## src/rtl/pipe_stage_reg.sv

```systemverilog
// One-entry pipeline stage register with stall, flush and a saturating stall counter.
// Define PIPE_STAGE_SKID_EN to add one skid entry that breaks the ready_i -> ready_o path.
module pipe_stage_reg #(
  parameter int DATA_W = 32,
  parameter int CTRL_W = 2,
  parameter int CNT_W  = 16
) (
  input  logic              clk_i,
  input  logic              rst_i,
  input  logic              valid_i,
  output logic              ready_o,
  input  logic [CTRL_W-1:0] ctrl_i,
  input  logic [DATA_W-1:0] data_i,
  input  logic              stall_i,
  input  logic              flush_i,
  output logic              valid_o,
  input  logic              ready_i,
  output logic [CTRL_W-1:0] ctrl_o,
  output logic [DATA_W-1:0] data_o,
  output logic [CNT_W-1:0]  stall_cnt_o
);

  // Handshake: a transfer happens on a rising edge where valid and ready are both 1;
  // valid never depends on ready, and a held entry stays stable until it transfers.

  logic              valid_q, valid_d;
  logic [CTRL_W-1:0] ctrl_q,  ctrl_d;
  logic [DATA_W-1:0] data_q,  data_d;
  logic [CNT_W-1:0]  cnt_q,   cnt_d;
  logic              in_xfer;
  logic              out_xfer;

  assign in_xfer  = valid_i & ready_o;
  assign out_xfer = valid_q & ready_i;

  assign valid_o     = valid_q;
  assign ctrl_o      = ctrl_q;
  assign data_o      = data_q;
  assign stall_cnt_o = cnt_q;

  // Counts cycles where upstream offers an entry but the stage refuses it.
  always_comb begin
    cnt_d = cnt_q;
    if (valid_i && !ready_o && (cnt_q != {CNT_W{1'b1}})) begin
      cnt_d = cnt_q + {{(CNT_W-1){1'b0}}, 1'b1};
    end
  end

`ifdef PIPE_STAGE_SKID_EN

  logic              skid_valid, skid_valid_d;
  logic [CTRL_W-1:0] skid_ctrl,  skid_ctrl_d;
  logic [DATA_W-1:0] skid_data,  skid_data_d;

  assign ready_o = ~skid_valid & ~stall_i;

  always_comb begin
    valid_d      = valid_q;
    ctrl_d       = ctrl_q;
    data_d       = data_q;
    skid_valid_d = skid_valid;
    skid_ctrl_d  = skid_ctrl;
    skid_data_d  = skid_data;
    if (flush_i) begin
      valid_d      = 1'b0;
      ctrl_d       = '0;
      skid_valid_d = 1'b0;
      skid_ctrl_d  = '0;
    end else if (out_xfer) begin
      if (skid_valid) begin
        // ready_o is low while the skid is full, so no input can arrive here.
        valid_d      = 1'b1;
        ctrl_d       = skid_ctrl;
        data_d       = skid_data;
        skid_valid_d = 1'b0;
        skid_ctrl_d  = '0;
      end else if (in_xfer) begin
        valid_d = 1'b1;
        ctrl_d  = ctrl_i;
        data_d  = data_i;
      end else begin
        valid_d = 1'b0;
        ctrl_d  = '0;
      end
    end else if (in_xfer) begin
      if (valid_q) begin
        skid_valid_d = 1'b1;
        skid_ctrl_d  = ctrl_i;
        skid_data_d  = data_i;
      end else begin
        valid_d = 1'b1;
        ctrl_d  = ctrl_i;
        data_d  = data_i;
      end
    end
  end

  always_ff @(posedge clk_i or negedge rst_i) begin
    if (!rst_i) begin
      skid_valid <= 1'b0;
      skid_ctrl  <= '0;
      skid_data  <= '0;
    end else begin
      skid_valid <= skid_valid_d;
      skid_ctrl  <= skid_ctrl_d;
      skid_data  <= skid_data_d;
    end
  end

`else

  // Without skid storage the stage can only accept when its slot is free or draining.
  assign ready_o = ~stall_i & (~valid_q | ready_i);

  always_comb begin
    valid_d = valid_q;
    ctrl_d  = ctrl_q;
    data_d  = data_q;
    if (flush_i) begin
      valid_d = 1'b0;
      ctrl_d  = '0;
    end else if (in_xfer) begin
      valid_d = 1'b1;
      ctrl_d  = ctrl_i;
      data_d  = data_i;
    end else if (out_xfer) begin
      valid_d = 1'b0;
      ctrl_d  = '0;
    end
  end

`endif

  always_ff @(posedge clk_i or negedge rst_i) begin
    if (!rst_i) begin
      valid_q <= 1'b0;
      ctrl_q  <= '0;
      data_q  <= '0;
      cnt_q   <= '0;
    end else begin
      valid_q <= valid_d;
      ctrl_q  <= ctrl_d;
      data_q  <= data_d;
      cnt_q   <= cnt_d;
    end
  end

endmodule

```

## config.mk

```make
export PLATFORM = ihp-sg13g2
export DESIGN_NAME = pipe_stage_reg
export DESIGN_NICKNAME = d
export VERILOG_FILES = /design/src/rtl/pipe_stage_reg.sv
export SDC_FILE = /design/constraint.sdc
export NUM_CORES = 1
export LEC_CHECK = 0
export ABC_AREA = 0
export ABC_CLOCK_PERIOD_IN_PS = 2750
export BUFFER_PORTS_ARGS = -buffer_cell sg13g2_buf_4
export CORE_MARGIN = 30
export CORE_UTILIZATION = 53
export CTS_BUF_LIST = sg13g2_buf_16
export DETAILED_ROUTE_END_ITERATION = 10
export GPL_TIMING_DRIVEN = 1
export PLACE_DENSITY = 0.83
export SYNTH_ARGS = -nofsm -noshare
export SYNTH_HDL_FRONTEND = slang
export SYNTH_SLANG_ARGS = --single-unit
```

## constraint.sdc

```tcl
create_clock -name clk_i -period 2.75 [get_ports clk_i]
set_input_delay 0.1375 -clock clk_i [delete_from_list [all_inputs] [get_ports clk_i]]
set_output_delay 0.1375 -clock clk_i [all_outputs]
set_load 0.01 [all_outputs]
```

### Word-level counts from Yosys, hierarchy flattened

Index checks and enable logic that the tools add are counted.

| storage, ports and cells | value |
|---|---|
| flip-flop bits (word level) | 51 |

| operators by class | value |
|---|---|
| add/subtract/negate cells | 1 |
| eq/ne operators | 1 |
| muxes and demuxes | 6 |
| bitwise gates (word level) | 7 |
| reductions and logical operators | 5 |

Operators by type and width:

| kind | number |
|---|---|
| 16-bit by 1-bit adder with 16-bit output (second input constant) | 1 |
| 16-bit != test (second input constant) | 1 |
| 2-bit 2-to-1 mux | 3 |
| 1-bit AND | 3 |
| 1-bit 2-to-1 mux | 3 |
| 1-bit NOT | 3 |
| 3-bit nonzero test | 1 |
| 1-bit logical AND | 2 |
| 2-bit AND reduction | 1 |
| 1-bit zero test | 1 |
| 1-bit OR | 1 |

### Logic depth before layout (Yosys ltp)

Gate-level depths: netlist of run 1.

| logic depth | value |
|---|---|
| depth after elaboration | 6 |
| mapped depth | 6 |

### Worst setup path after synthesis of run 1

OpenSTA, ideal clock, no wires.

| timing | value |
|---|---|
| path type | register to register |
| start | register cnt_q[4], in the netlist stall_cnt_o[4] |
| end | register cnt_q[12], in the netlist stall_cnt_o[12] |
| library setup time | 0.122 ns |
| data arrival time | 0.959 ns |
| path slack | 1.669 ns |
| cell stages (with the launch flop) | 6 |
| path buffers | 1 |
| clock period less this slack | 1.081 ns |
| cell sequence | dfrbpq_1 -> nand4_1 -> or2_1 -> buf_2 -> nor4_1 -> mux2_1 |

| on the way | value |
|---|---|
| word-level cells in the longest chain between the ends | 2 |

Ends and longest elaborated chain:

| what | line | RTL |
|---|---|---|
| from (decl) | 29 | `logic [CNT_W-1:0] cnt_q, cnt_d;` |
| from (signal assigned) | 144 | `cnt_q <= cnt_d;` |
| parallel branches: the longest is 2 deep, another holds 16-bit by 1-bit adder with 16-bit output | n/a |  |

Parallel ways; which one is timed is not known.
A chain may end at the register's enable or synchronous reset.

### Worst setup path after layout of run 1

| timing | value |
|---|---|
| start | register valid_q, in the netlist valid_o |
| end | register data_q[0], in the netlist data_o[0] |

| on the way | value |
|---|---|
| word-level cells in the longest chain between the ends | 5 |

Ends and longest elaborated chain:

| what | line | RTL |
|---|---|---|
| from (decl) | 26 | `logic valid_q, valid_d;` |
| from (signal assigned) | 141 | `valid_q <= valid_d;` |
| 1-bit NOT | 113 | `assign ready_o = ~stall_i & (~valid_q \| ready_i);` |
| 1-bit OR | 113 |  |
| 1-bit AND | 113 |  |
| 1-bit AND | 33 | `assign in_xfer = valid_i & ready_o;` |
| 2-bit AND reduction (no source line) | n/a |  |
| to (signal assigned) | 143 | `data_q <= data_d;` |
| to (decl) | 28 | `logic [DATA_W-1:0] data_q, data_d;` |

No other way between the ends.

==> flow_metrics.tcl, run 1 <==
set metrics [dict create \
    cp.arrival_ns 1.55 \
    clock_sinks 51 \
    fanout_violations 0 \
    grt_first_pass_wirelength_um 13380 \
    routed_wl_um 9044 \
    syn_nets 206 \
    clockRootBuffer "buf_16" \
    min_path_type "in2reg" \
    cts_tree "built" \
    vdd_ir_drop_max_mv 2.974 \
    fmax_mhz 663.4 \
    htree_levels 3 \
    cap_violations 0 \
    grt_max_degree 9 \
    clk_pin_slew_worst_paths_ns 0.02 \
    avgSynthCellArea_um2 23.64 \
    rsz0062_at_grt "false" \
    crit_fanout 8 \
    min_period_ns 1.507 \
    clock_latency_ns 0.16 \
    drive_gt1_frac 0.3737 \
    numPortBuffers 91 \
    cts_hold_buf 0 \
    cts_setup_buffers 0 \
    setup_ws_ns 1.243 \
    hold_viol 0 \
    metal3WireLength_um 4316 \
    status "finished clean" \
    path_cells "nor2b_1 -> nor4_1 -> buf_8 -> buf_2 -> mux2_1" \
    power.leakage_nw 140.0 \
    tapCellCount 0 \
    wl_per_cell_um 32.19 \
    tightest_slew_ns 0.6663 \
    fin_crit_sh 0.5481 \
    cts_buffers 9 \
    grt-ovfl-total 0 \
    synthCells 166 \
    via_count 1638 \
    final_nets 318 \
    ant_nets 0 \
    antenna_found_initial 0 \
    syn_to_final_growth_pct 46.42 \
    antenna_cells 0 \
    required_ns 2.79 \
    cp-start-kind "register" \
    ys_seq_elements 51 \
    cp_slowest_cell "nor4_1" \
    ys_types 27 \
    rows 22 \
    dp_hpwl_um 7529 \
    crit_type "reg2reg" \
    fillerInstances 264 \
    clock_path_buffers 2 \
    wl_metal2_um 4651 \
    place_ws_ns 1.224 \
    wl_metal4_um 76 \
    finalSetupViolCount 0 \
    core_um2 7105 \
    gp_congestion 0.5771 \
    grt_pass1_vias 1756 \
    drtIter0Drc 70 \
    cts_resized 0 \
    final_core_utilization 0.8087 \
    setup_tns_ns 0 \
    route.detailed.drc 0 \
    ys_warn_count 1 \
    pin_count 92 \
    firstDrtPassIters 4 \
    die-width_um 146.1 \
    end_kind "register" \
    slew_violations 0 \
    die_h_um 146.1 \
    vias_per_cell 5.829 \
    die_area_um2 21330 \
    syn_area_um2 3925 \
    clock-skew-final_ns 0.001994 \
    power_density_nw_per_um2 417.2 \
    max_slew_margin 0.7343 \
    synth-seq-area-share 0.6366 \
    cpPeakStageDelay_ns 0.52 \
    grt_util_all_layers 0.05811 \
    start_util 0.5523 \
]
[power breakdown]
group          internal (W)  switching [W]
clock network      0.000481       0.000216
registers           0.00120      0.0000947
logic              0.000249       0.000153
total               0.00193       0.000464
[cell usage in the layout (no fill, tap or decap), types with 2 or more instances in the layout]
master,synthesis,final
xnor2_1,2,2
a22oi_1,2,2
buf_1,1,15
buf_4,0,91
o21ai_1,2,2
mux2_1,36,36
nor2_1,5,5
nand2b_1,4,4
nor4_1,7,7
buf_16,0,9
xor2_1,4,4
nand4_1,4,4
nand2_1,7,7
dfrbpq_1,51,51
nor3_1,2,2
a21oi_1,10,10
inv_1,8,13
nand3_1,6,6
[area by class of cell]
class	instances	area (um^2)	share of cell area
inverter	8	43.55	0.007578
clock inverter	5	27.22	0.004736
sequential	51	2498	0.4348
clock buffer	9	408.2	0.07105
multi-input combinational	100	1306	0.2273
timing repair buffer	108	1462	0.2545
[worst max-delay path, delay by kind of cell (launching register included)]
kind	cells	cell delay, ns
flops	1	0.20
simple gates	2	0.62
mux	1	0.19
buf+inv	2	0.37
[synthesized netlist by cell type]
| cell | number | area, um^2 |
|---|---|---|
| nor4_2 | 1 | 21.77 |
| or2_1 | 1 | 9.072 |
| nand2b_1 | 4 | 36.29 |
| nor3_2 | 1 | 16.33 |
| xnor2_1 | 2 | 29.03 |
| a21oi_1 | 10 | 90.72 |
| and3_1 | 1 | 12.70 |
| a221oi_1 | 1 | 14.52 |
| a21oi_2 | 1 | 14.52 |
| and2_1 | 1 | 9.072 |
| a21o_1 | 1 | 12.70 |
| a22oi_1 | 2 | 21.70 |
| mux2_1 | 36 | 653.2 |
| nor4_1 | 7 | 76.20 |
| o21ai_1 | 2 | 18.14 |
| nand3_1 | 6 | 54.43 |
| nor2b_1 | 1 | 9.072 |
| buf_1 | 1 | 7.258 |
| buf_2 | 5 | 45.36 |
| dfrbpq_1 | 51 | 2498 |
| inv_1 | 8 | 43.55 |
| nor2_1 | 5 | 36.29 |
| xor2_1 | 4 | 58.06 |
| nand4_1 | 4 | 43.55 |
| nor3_1 | 2 | 18.14 |
| buf_8 | 1 | 23.59 |
| nand2_1 | 7 | 50.80 |
[state kept, by name (all words and copies together) (netlist names)]
register	cells
data_o	32
stall_cnt_o	16
ctrl_o	2
valid_o	1
[per-stage QoR]
step	instances	area (um^2)	hold WS (ns)	power, W
final	281	5746	0.1495	0.002397
after global routing	281	5746	0.1531	0.002477
after CTS	281	5746	0.1441	0.002416
after detailed placement	267	5311	0.2959	0.001715
after global placement	267	5311	0.2899	0.001703
after floorplan	166	3925	0.2193	0.001421
[logic make-up (layout without fill, tap and decap cells)]
logic type | after synthesis | count (layout) | share of synthesized area
compound gates | 17 | 17 | 0.04390
mux | 36 | 36 | 0.1664
buf+inv | 15 | 130 | 0.03051
flops | 51 | 51 | 0.6366
xor+xnor | 6 | 6 | 0.02219
simple gates | 41 | 41 | 0.1003
[layer usage]
metal   track usage  part of all wire  vias up
Metal5            0                 0        -
Metal4            0            0.0084        0
Metal1            -                 -      860
Metal2       0.1392              0.51      764
Metal3      0.09763              0.48       14
[worst paths after layout]
path / cells after the start / end / slack, ns / from
setup / recovery: 5 / data_o[0] / 1.24 / valid_o
min in group asynchronous: 1 / stall_cnt_o[9] / 0.17 / rst_i
setup reg to reg: 5 / data_o[0] / 1.24 / valid_o
max in group asynchronous: 4 / data_o[23] / 1.82 / rst_i
hold / removal: 2 / valid_o / 0.15 / flush_i
hold reg to reg: 1 / stall_cnt_o[9] / 0.30 / stall_cnt_o[9]
Note: power is estimated with default switching activity, not from simulation.
==> inputs of run 2 (changes only) <==
- ABC_CLOCK_PERIOD_IN_PS: 2750 -> 1480
- CORE_UTILIZATION: 53 -> 49
- PLACE_DENSITY: 0.83 -> 0.77
- clock period: 2.75 -> 1.48 ns (I/O delays scaled with it)
==> run 2 against run 1 <==
Compared with the run above:
- power rose by 86%
- core utilization fell by 6.7 points
- design area fell by 0.38%
- largest cell class unchanged
- highest routed layer unchanged
==> flow_metrics.tcl, run 2 (synthesis results as in run 1) <==
set metrics [dict create \
    min_period_ns 1.173 \
    core_um2 7720 \
    clock_sinks 51 \
    finalPower_w 0.004450 \
    layout_common_cells "91 x buf_4, 51 x dfrbpq_1, 36 x mux2_1" \
    metal3WireLength_um 4244 \
    hold_viol 0 \
    htree_levels 3 \
    cp_slowest_cell "o21ai_1" \
    max_slew_margin 0.8570 \
    grt_first_pass_wirelength_um 13560 \
    final_cells 280 \
    clock_latency_ns 0.16 \
    fin_crit_sh 0.7929 \
    required_ns 1.52 \
    power_density_nw_per_um2 777.3 \
    wl_metal2_um 5011 \
    clockRootBuffer "buf_16" \
    syn_to_final_growth_pct 45.86 \
    pin_count 92 \
    clk_pin_slew_worst_paths_ns 0.02 \
    final_common_cell "buf_4" \
    die_area_um2 22350 \
    cap_violations 0 \
    metal2_usage 0.1452 \
    grt_util_all_layers 0.05802 \
    rsz0062_at_grt "false" \
    cts_resized 0 \
    via_count 1574 \
    numPortBuffers 91 \
    place_ws_ns 0.2916 \
    gp_congestion 0.5632 \
    ant_nets 0 \
    antenna_cells 0 \
    grtUsagemetal4 0 \
    drtIter0Drc 63 \
    wl_per_cell_um 33.17 \
    cts_setup_buffers 0 \
    die-width_um 149.5 \
    cts_tree "built" \
    path_cells "nor2b_1 -> o21ai_1 -> buf_1 -> nor4_1 -> xor2_1" \
    grt-ovfl-total 0 \
    slew_violations 0 \
    grt_most_used_layer "Metal2" \
    finalSetupViolCount 0 \
    cts_hold_buf 0 \
    fmax_mhz 852.2 \
    dp_hpwl_um 7730 \
    place_inst 266 \
    setup_ws_ns 0.3066 \
    grt.metal3_usage 0.09260 \
    min_from "flush_i" \
    power.leakage_nw 179.7 \
    largest_reg_flops 32 \
    tapCellCount 0 \
    vdd_ir_drop_max_mv 6.219 \
    min_path_type "in2reg" \
    final_nets 317 \
    setup_tns_ns 0 \
    status "finished clean" \
    cts_buffers 9 \
    grt_pass1_vias 1747 \
    clock-skew-final_ns 0.003287 \
    cp-startpoint "valid_o" \
    rr_worst_depth 5 \
    cp.arrival_ns 1.21 \
    firstDrtPassIters 4 \
    crit_fanout 7 \
    start_util 0.5083 \
    cp-start-kind "register" \
    fillerInstances 321 \
    r2r-start "valid_o" \
    antenna_found_initial 0 \
    clock_path_buffers 2 \
    tightest_slew_ns 0.3585 \
    rows 23 \
    route.detailed.drc 0 \
    cpPeakStageDelay_ns 0.22 \
    grt_max_degree 9 \
    die_h_um 149.5 \
    routed_wl_um 9287 \
    vias_per_cell 5.621 \
    drive_gt1_frac 0.3750 \
    fanout_violations 0 \
    crit_type "reg2reg" \
    end_kind "register" \
    wl_metal4_um 31 \
    holdWs_ns 0.07653 \
    hold_depth 2 \
]
## run 2: area by class of cell
class / count / area [um^2] / area share
flip-flops and latches: 51 / 2498 / 0.4365
repair buffers: 107 / 1441 / 0.2517
clock inverters: 5 / 27.22 / 0.004754
inverters: 8 / 43.55 / 0.007607
multi-input cells: 100 / 1306 / 0.2282
clock buffers: 9 / 408.2 / 0.07132
## run 2: final timing paths
kind / to / slack, ns
min: valid_o / 0.08
max in group asynchronous: data_o[22] / 0.89
min in group asynchronous: data_o[8] / 0.14
max: stall_cnt_o[8] / 0.31
min reg2reg: stall_cnt_o[9] / 0.29
max reg2reg: stall_cnt_o[8] / 0.31
## run 2: stage by stage
step	utilization	instance area [um^2]
after floorplan	-	3925
after global placement	0.6851	5289
after detailed placement	0.6851	5289
after CTS	0.7415	5724
after global routing	0.7415	5724
final	0.7415	5724
## run 2: critical path: cells and delay by family, from the launching register on
family	cells	cell delay, ns
AO/OA/AOI/OAI	1	0.22
XOR/XNOR	1	0.13
buffers and inverters	1	0.14
flip-flops	1	0.21
AND/OR/NAND/NOR	2	0.34
## run 2: where the power goes
| group | switching [W] | internal (W) |
|---|---|---|
| Sequential | 0.000166 | 0.00224 |
| Clock | 0.000405 | 0.000893 |
| Combinational | 0.000289 | 0.000462 |
| Total | 0.000859 | 0.00359 |
## run 2: layer usage
layer,vias up,part of all wire
Metal1,857,-
Metal2,706,0.54
Metal3,11,0.46
Metal4,0,0.0033
Metal5,-,0
==> inputs of run 3 (changes only) <==
- ABC_CLOCK_PERIOD_IN_PS: 1480 -> 1000
- CORE_UTILIZATION: 49 -> 44
- PLACE_DENSITY: 0.77 -> 0.73
- clock period: 1.48 -> 1 ns (I/O delays scaled with it)
==> run 3 against run 2 <==
Compared with the run above:
- sequential power increased by 45%
- flip-flop and latch count unchanged
- clock-buffer cell count unchanged
- core utilization increased by 0.41 points
- critical path type unchanged
- fmax increased by 12%
- register-to-register slack got worse by 0.35 ns
- worst hold slack got worse by 0.015 ns
- the flow now finishes with violations (negative setup slack)
- sequential share of layout area decreased by 4.2 points
- via count increased by 13%
- design area increased by 11%
- critical endpoint is now stall_cnt_o[9]
==> flow_metrics.tcl, run 3 (synthesis results as in run 1) <==
set metrics [dict create \
    status "finished, violations left" \
    violations "negative setup slack" \
    ff2ff_setup_slack_ns -0.04 \
    metal3WireLength_um 4820 \
    rr_worst_depth 5 \
    wl_per_cell_um 30.82 \
    layout_common_cells "93 x buf_4, 43 x dfrbpq_1, 41 x buf_1" \
    min_path_type "in2reg" \
    wl_metal4_um 44 \
    clock_latency_ns 0.16 \
    path_cells "nand4_1 -> or2_2 -> buf_1 -> nor4_2 -> xor2_1" \
    vdd_ir_drop_max_mv 12.31 \
    hold_path_end "valid_o" \
    ant_nets 0 \
    die_area_um2 23850 \
    cts_hold_buf 0 \
    crit_type "reg2reg" \
    clk_pin_slew_worst_paths_ns 0.02 \
    fillerInstances 355 \
    gp_congestion 0.5848 \
    clock_sinks 51 \
    routed_wl_um 9955 \
    dp_hpwl_um 8002 \
    cp-start-kind "register" \
    fanout_violations 0 \
    tapCellCount 0 \
    final_common_cell "buf_4" \
    pin_count 92 \
    die-width_um 154.4 \
    hold_viol 0 \
    critPathTopFamily "simple AND/OR/NAND/NOR gates" \
    max_slew_margin 0.9059 \
    fin_crit_sh 1.044 \
    rsz0062_at_grt "true" \
    clock-skew-final_ns 0.002756 \
    htree_levels 3 \
    hold_depth 2 \
    multi_input_area_um2 1383 \
    fmax_mhz 958.2 \
    path_depth 5 \
    core_um2 8535 \
    critPathBufInv 1 \
    syn_to_final_growth_pct 62.14 \
    final_core_utilization 0.7455 \
    finalSetupViolCount 33 \
    regArea_um2 2513 \
    drtIter0Drc 49 \
    antenna_cells 0 \
    min_period_ns 1.044 \
    tightest_slew_ns 0.2359 \
    setup_ws_ns -0.04365 \
    numPortBuffers 91 \
    final_nets 358 \
    power.leakage_nw 202.2 \
    start_util 0.4598 \
    grt-ovfl-total 0 \
    cts_buffers 9 \
    grt_pass1_vias 1876 \
    cp_slowest_cell "or2_2" \
    clock_path_buffers 2 \
    cts_tree "built" \
    drive_gt1_frac 0.4241 \
    cp-startpoint "stall_cnt_o[2]" \
    rows 24 \
    route.detailed.drc 0 \
    crit-reg2reg-capture "stall_cnt_o[9]" \
    final_cells 323 \
    wl_metal2_um 5090 \
    die_h_um 154.4 \
    end_kind "register" \
    cap_violations 0 \
    grt_util_all_layers 0.05519 \
    via_count 1784 \
    cp.arrival_ns 1.08 \
    firstDrtPassIters 4 \
    r2r-start "stall_cnt_o[2]" \
    required_ns 1.04 \
    largest_reg_flops 32 \
    cpPeakStageDelay_ns 0.24 \
    power_density_nw_per_um2 1068 \
    clockRootBuffer "buf_16" \
    antenna_found_initial 0 \
    vias_per_cell 5.523 \
    grt_max_degree 9 \
    grt_first_pass_wirelength_um 14120 \
    place_inst 287 \
    crit_fanout 8 \
    slew_violations 0 \
    min_from "flush_i" \
]
## run 3: changes by cell type in the layout (fill, tap and decap cells not counted), sizes merged
| cell | previous run | this run |
|---|---|---|
| buf | 116 | 157 |
| inv | 13 | 15 |
## run 3: final cells by class
cell class,instances,share of cell area
Sequential cell,51,0.3949
Multi-Input combinational cell,100,0.2173
Timing Repair Buffer,148,0.3108
Clock inverter,7,0.005988
Clock buffer,9,0.06416
Inverter,8,0.006843
## run 3: worst max path at each step
| stage | to | slack (ns) |
|---|---|---|
| after floorplan | stall_cnt_o[0] | -0.06 |
| after global placement | data_o[0] | -0.03 |
| after detailed placement | stall_cnt_o[14] | -0.04 |
| after CTS | stall_cnt_o[14] | -0.02 |
| after global routing | stall_cnt_o[9] | -0.09 |
| final | stall_cnt_o[9] | -0.04 |
## run 3: routing by layer
layer	part of all wire	vias to the layer above	GRT usage
Metal2	0.51	824	0.1280
Metal5	0	-	0
Metal3	0.48	16	0.09601
Metal4	0.0044	0	0
Metal1	-	944	-
## run 3: metrics by stage
step           setup slack [ns]  area (um^2)  hold WS, ns  setup TNS, ns  power, W
2_1_floorplan          -0.05827         3983       0.1318        -0.4914  0.003943
3_3_place_gp           -0.03233         5583       0.2148        -0.5476  0.004815
3_5_place_dp           -0.03783         5583       0.2237        -0.8947  0.004838
4_1_cts                -0.01648         6095      0.05289       -0.04672  0.006801
5_1_grt                -0.09400         6363      0.06070         -2.080  0.007051
6_report               -0.04365         6363      0.06201        -0.3625  0.006796
## run 3: repair_timing
item                                    4_1_cts  5_1_grt
setup buffers                                 7       13
endpoints found under the setup margin       38       47
gates resized for setup                       3       15
pin swaps                                     4        8
## run 3: where the power goes
group	internal (W)	total (W)	switching [W]
sequential	0.00333	0.00348	0.000148
combinational	0.000798	0.00138	0.000586
clock	0.00133	0.00193	0.000604
total	0.00546	0.00680	0.00134
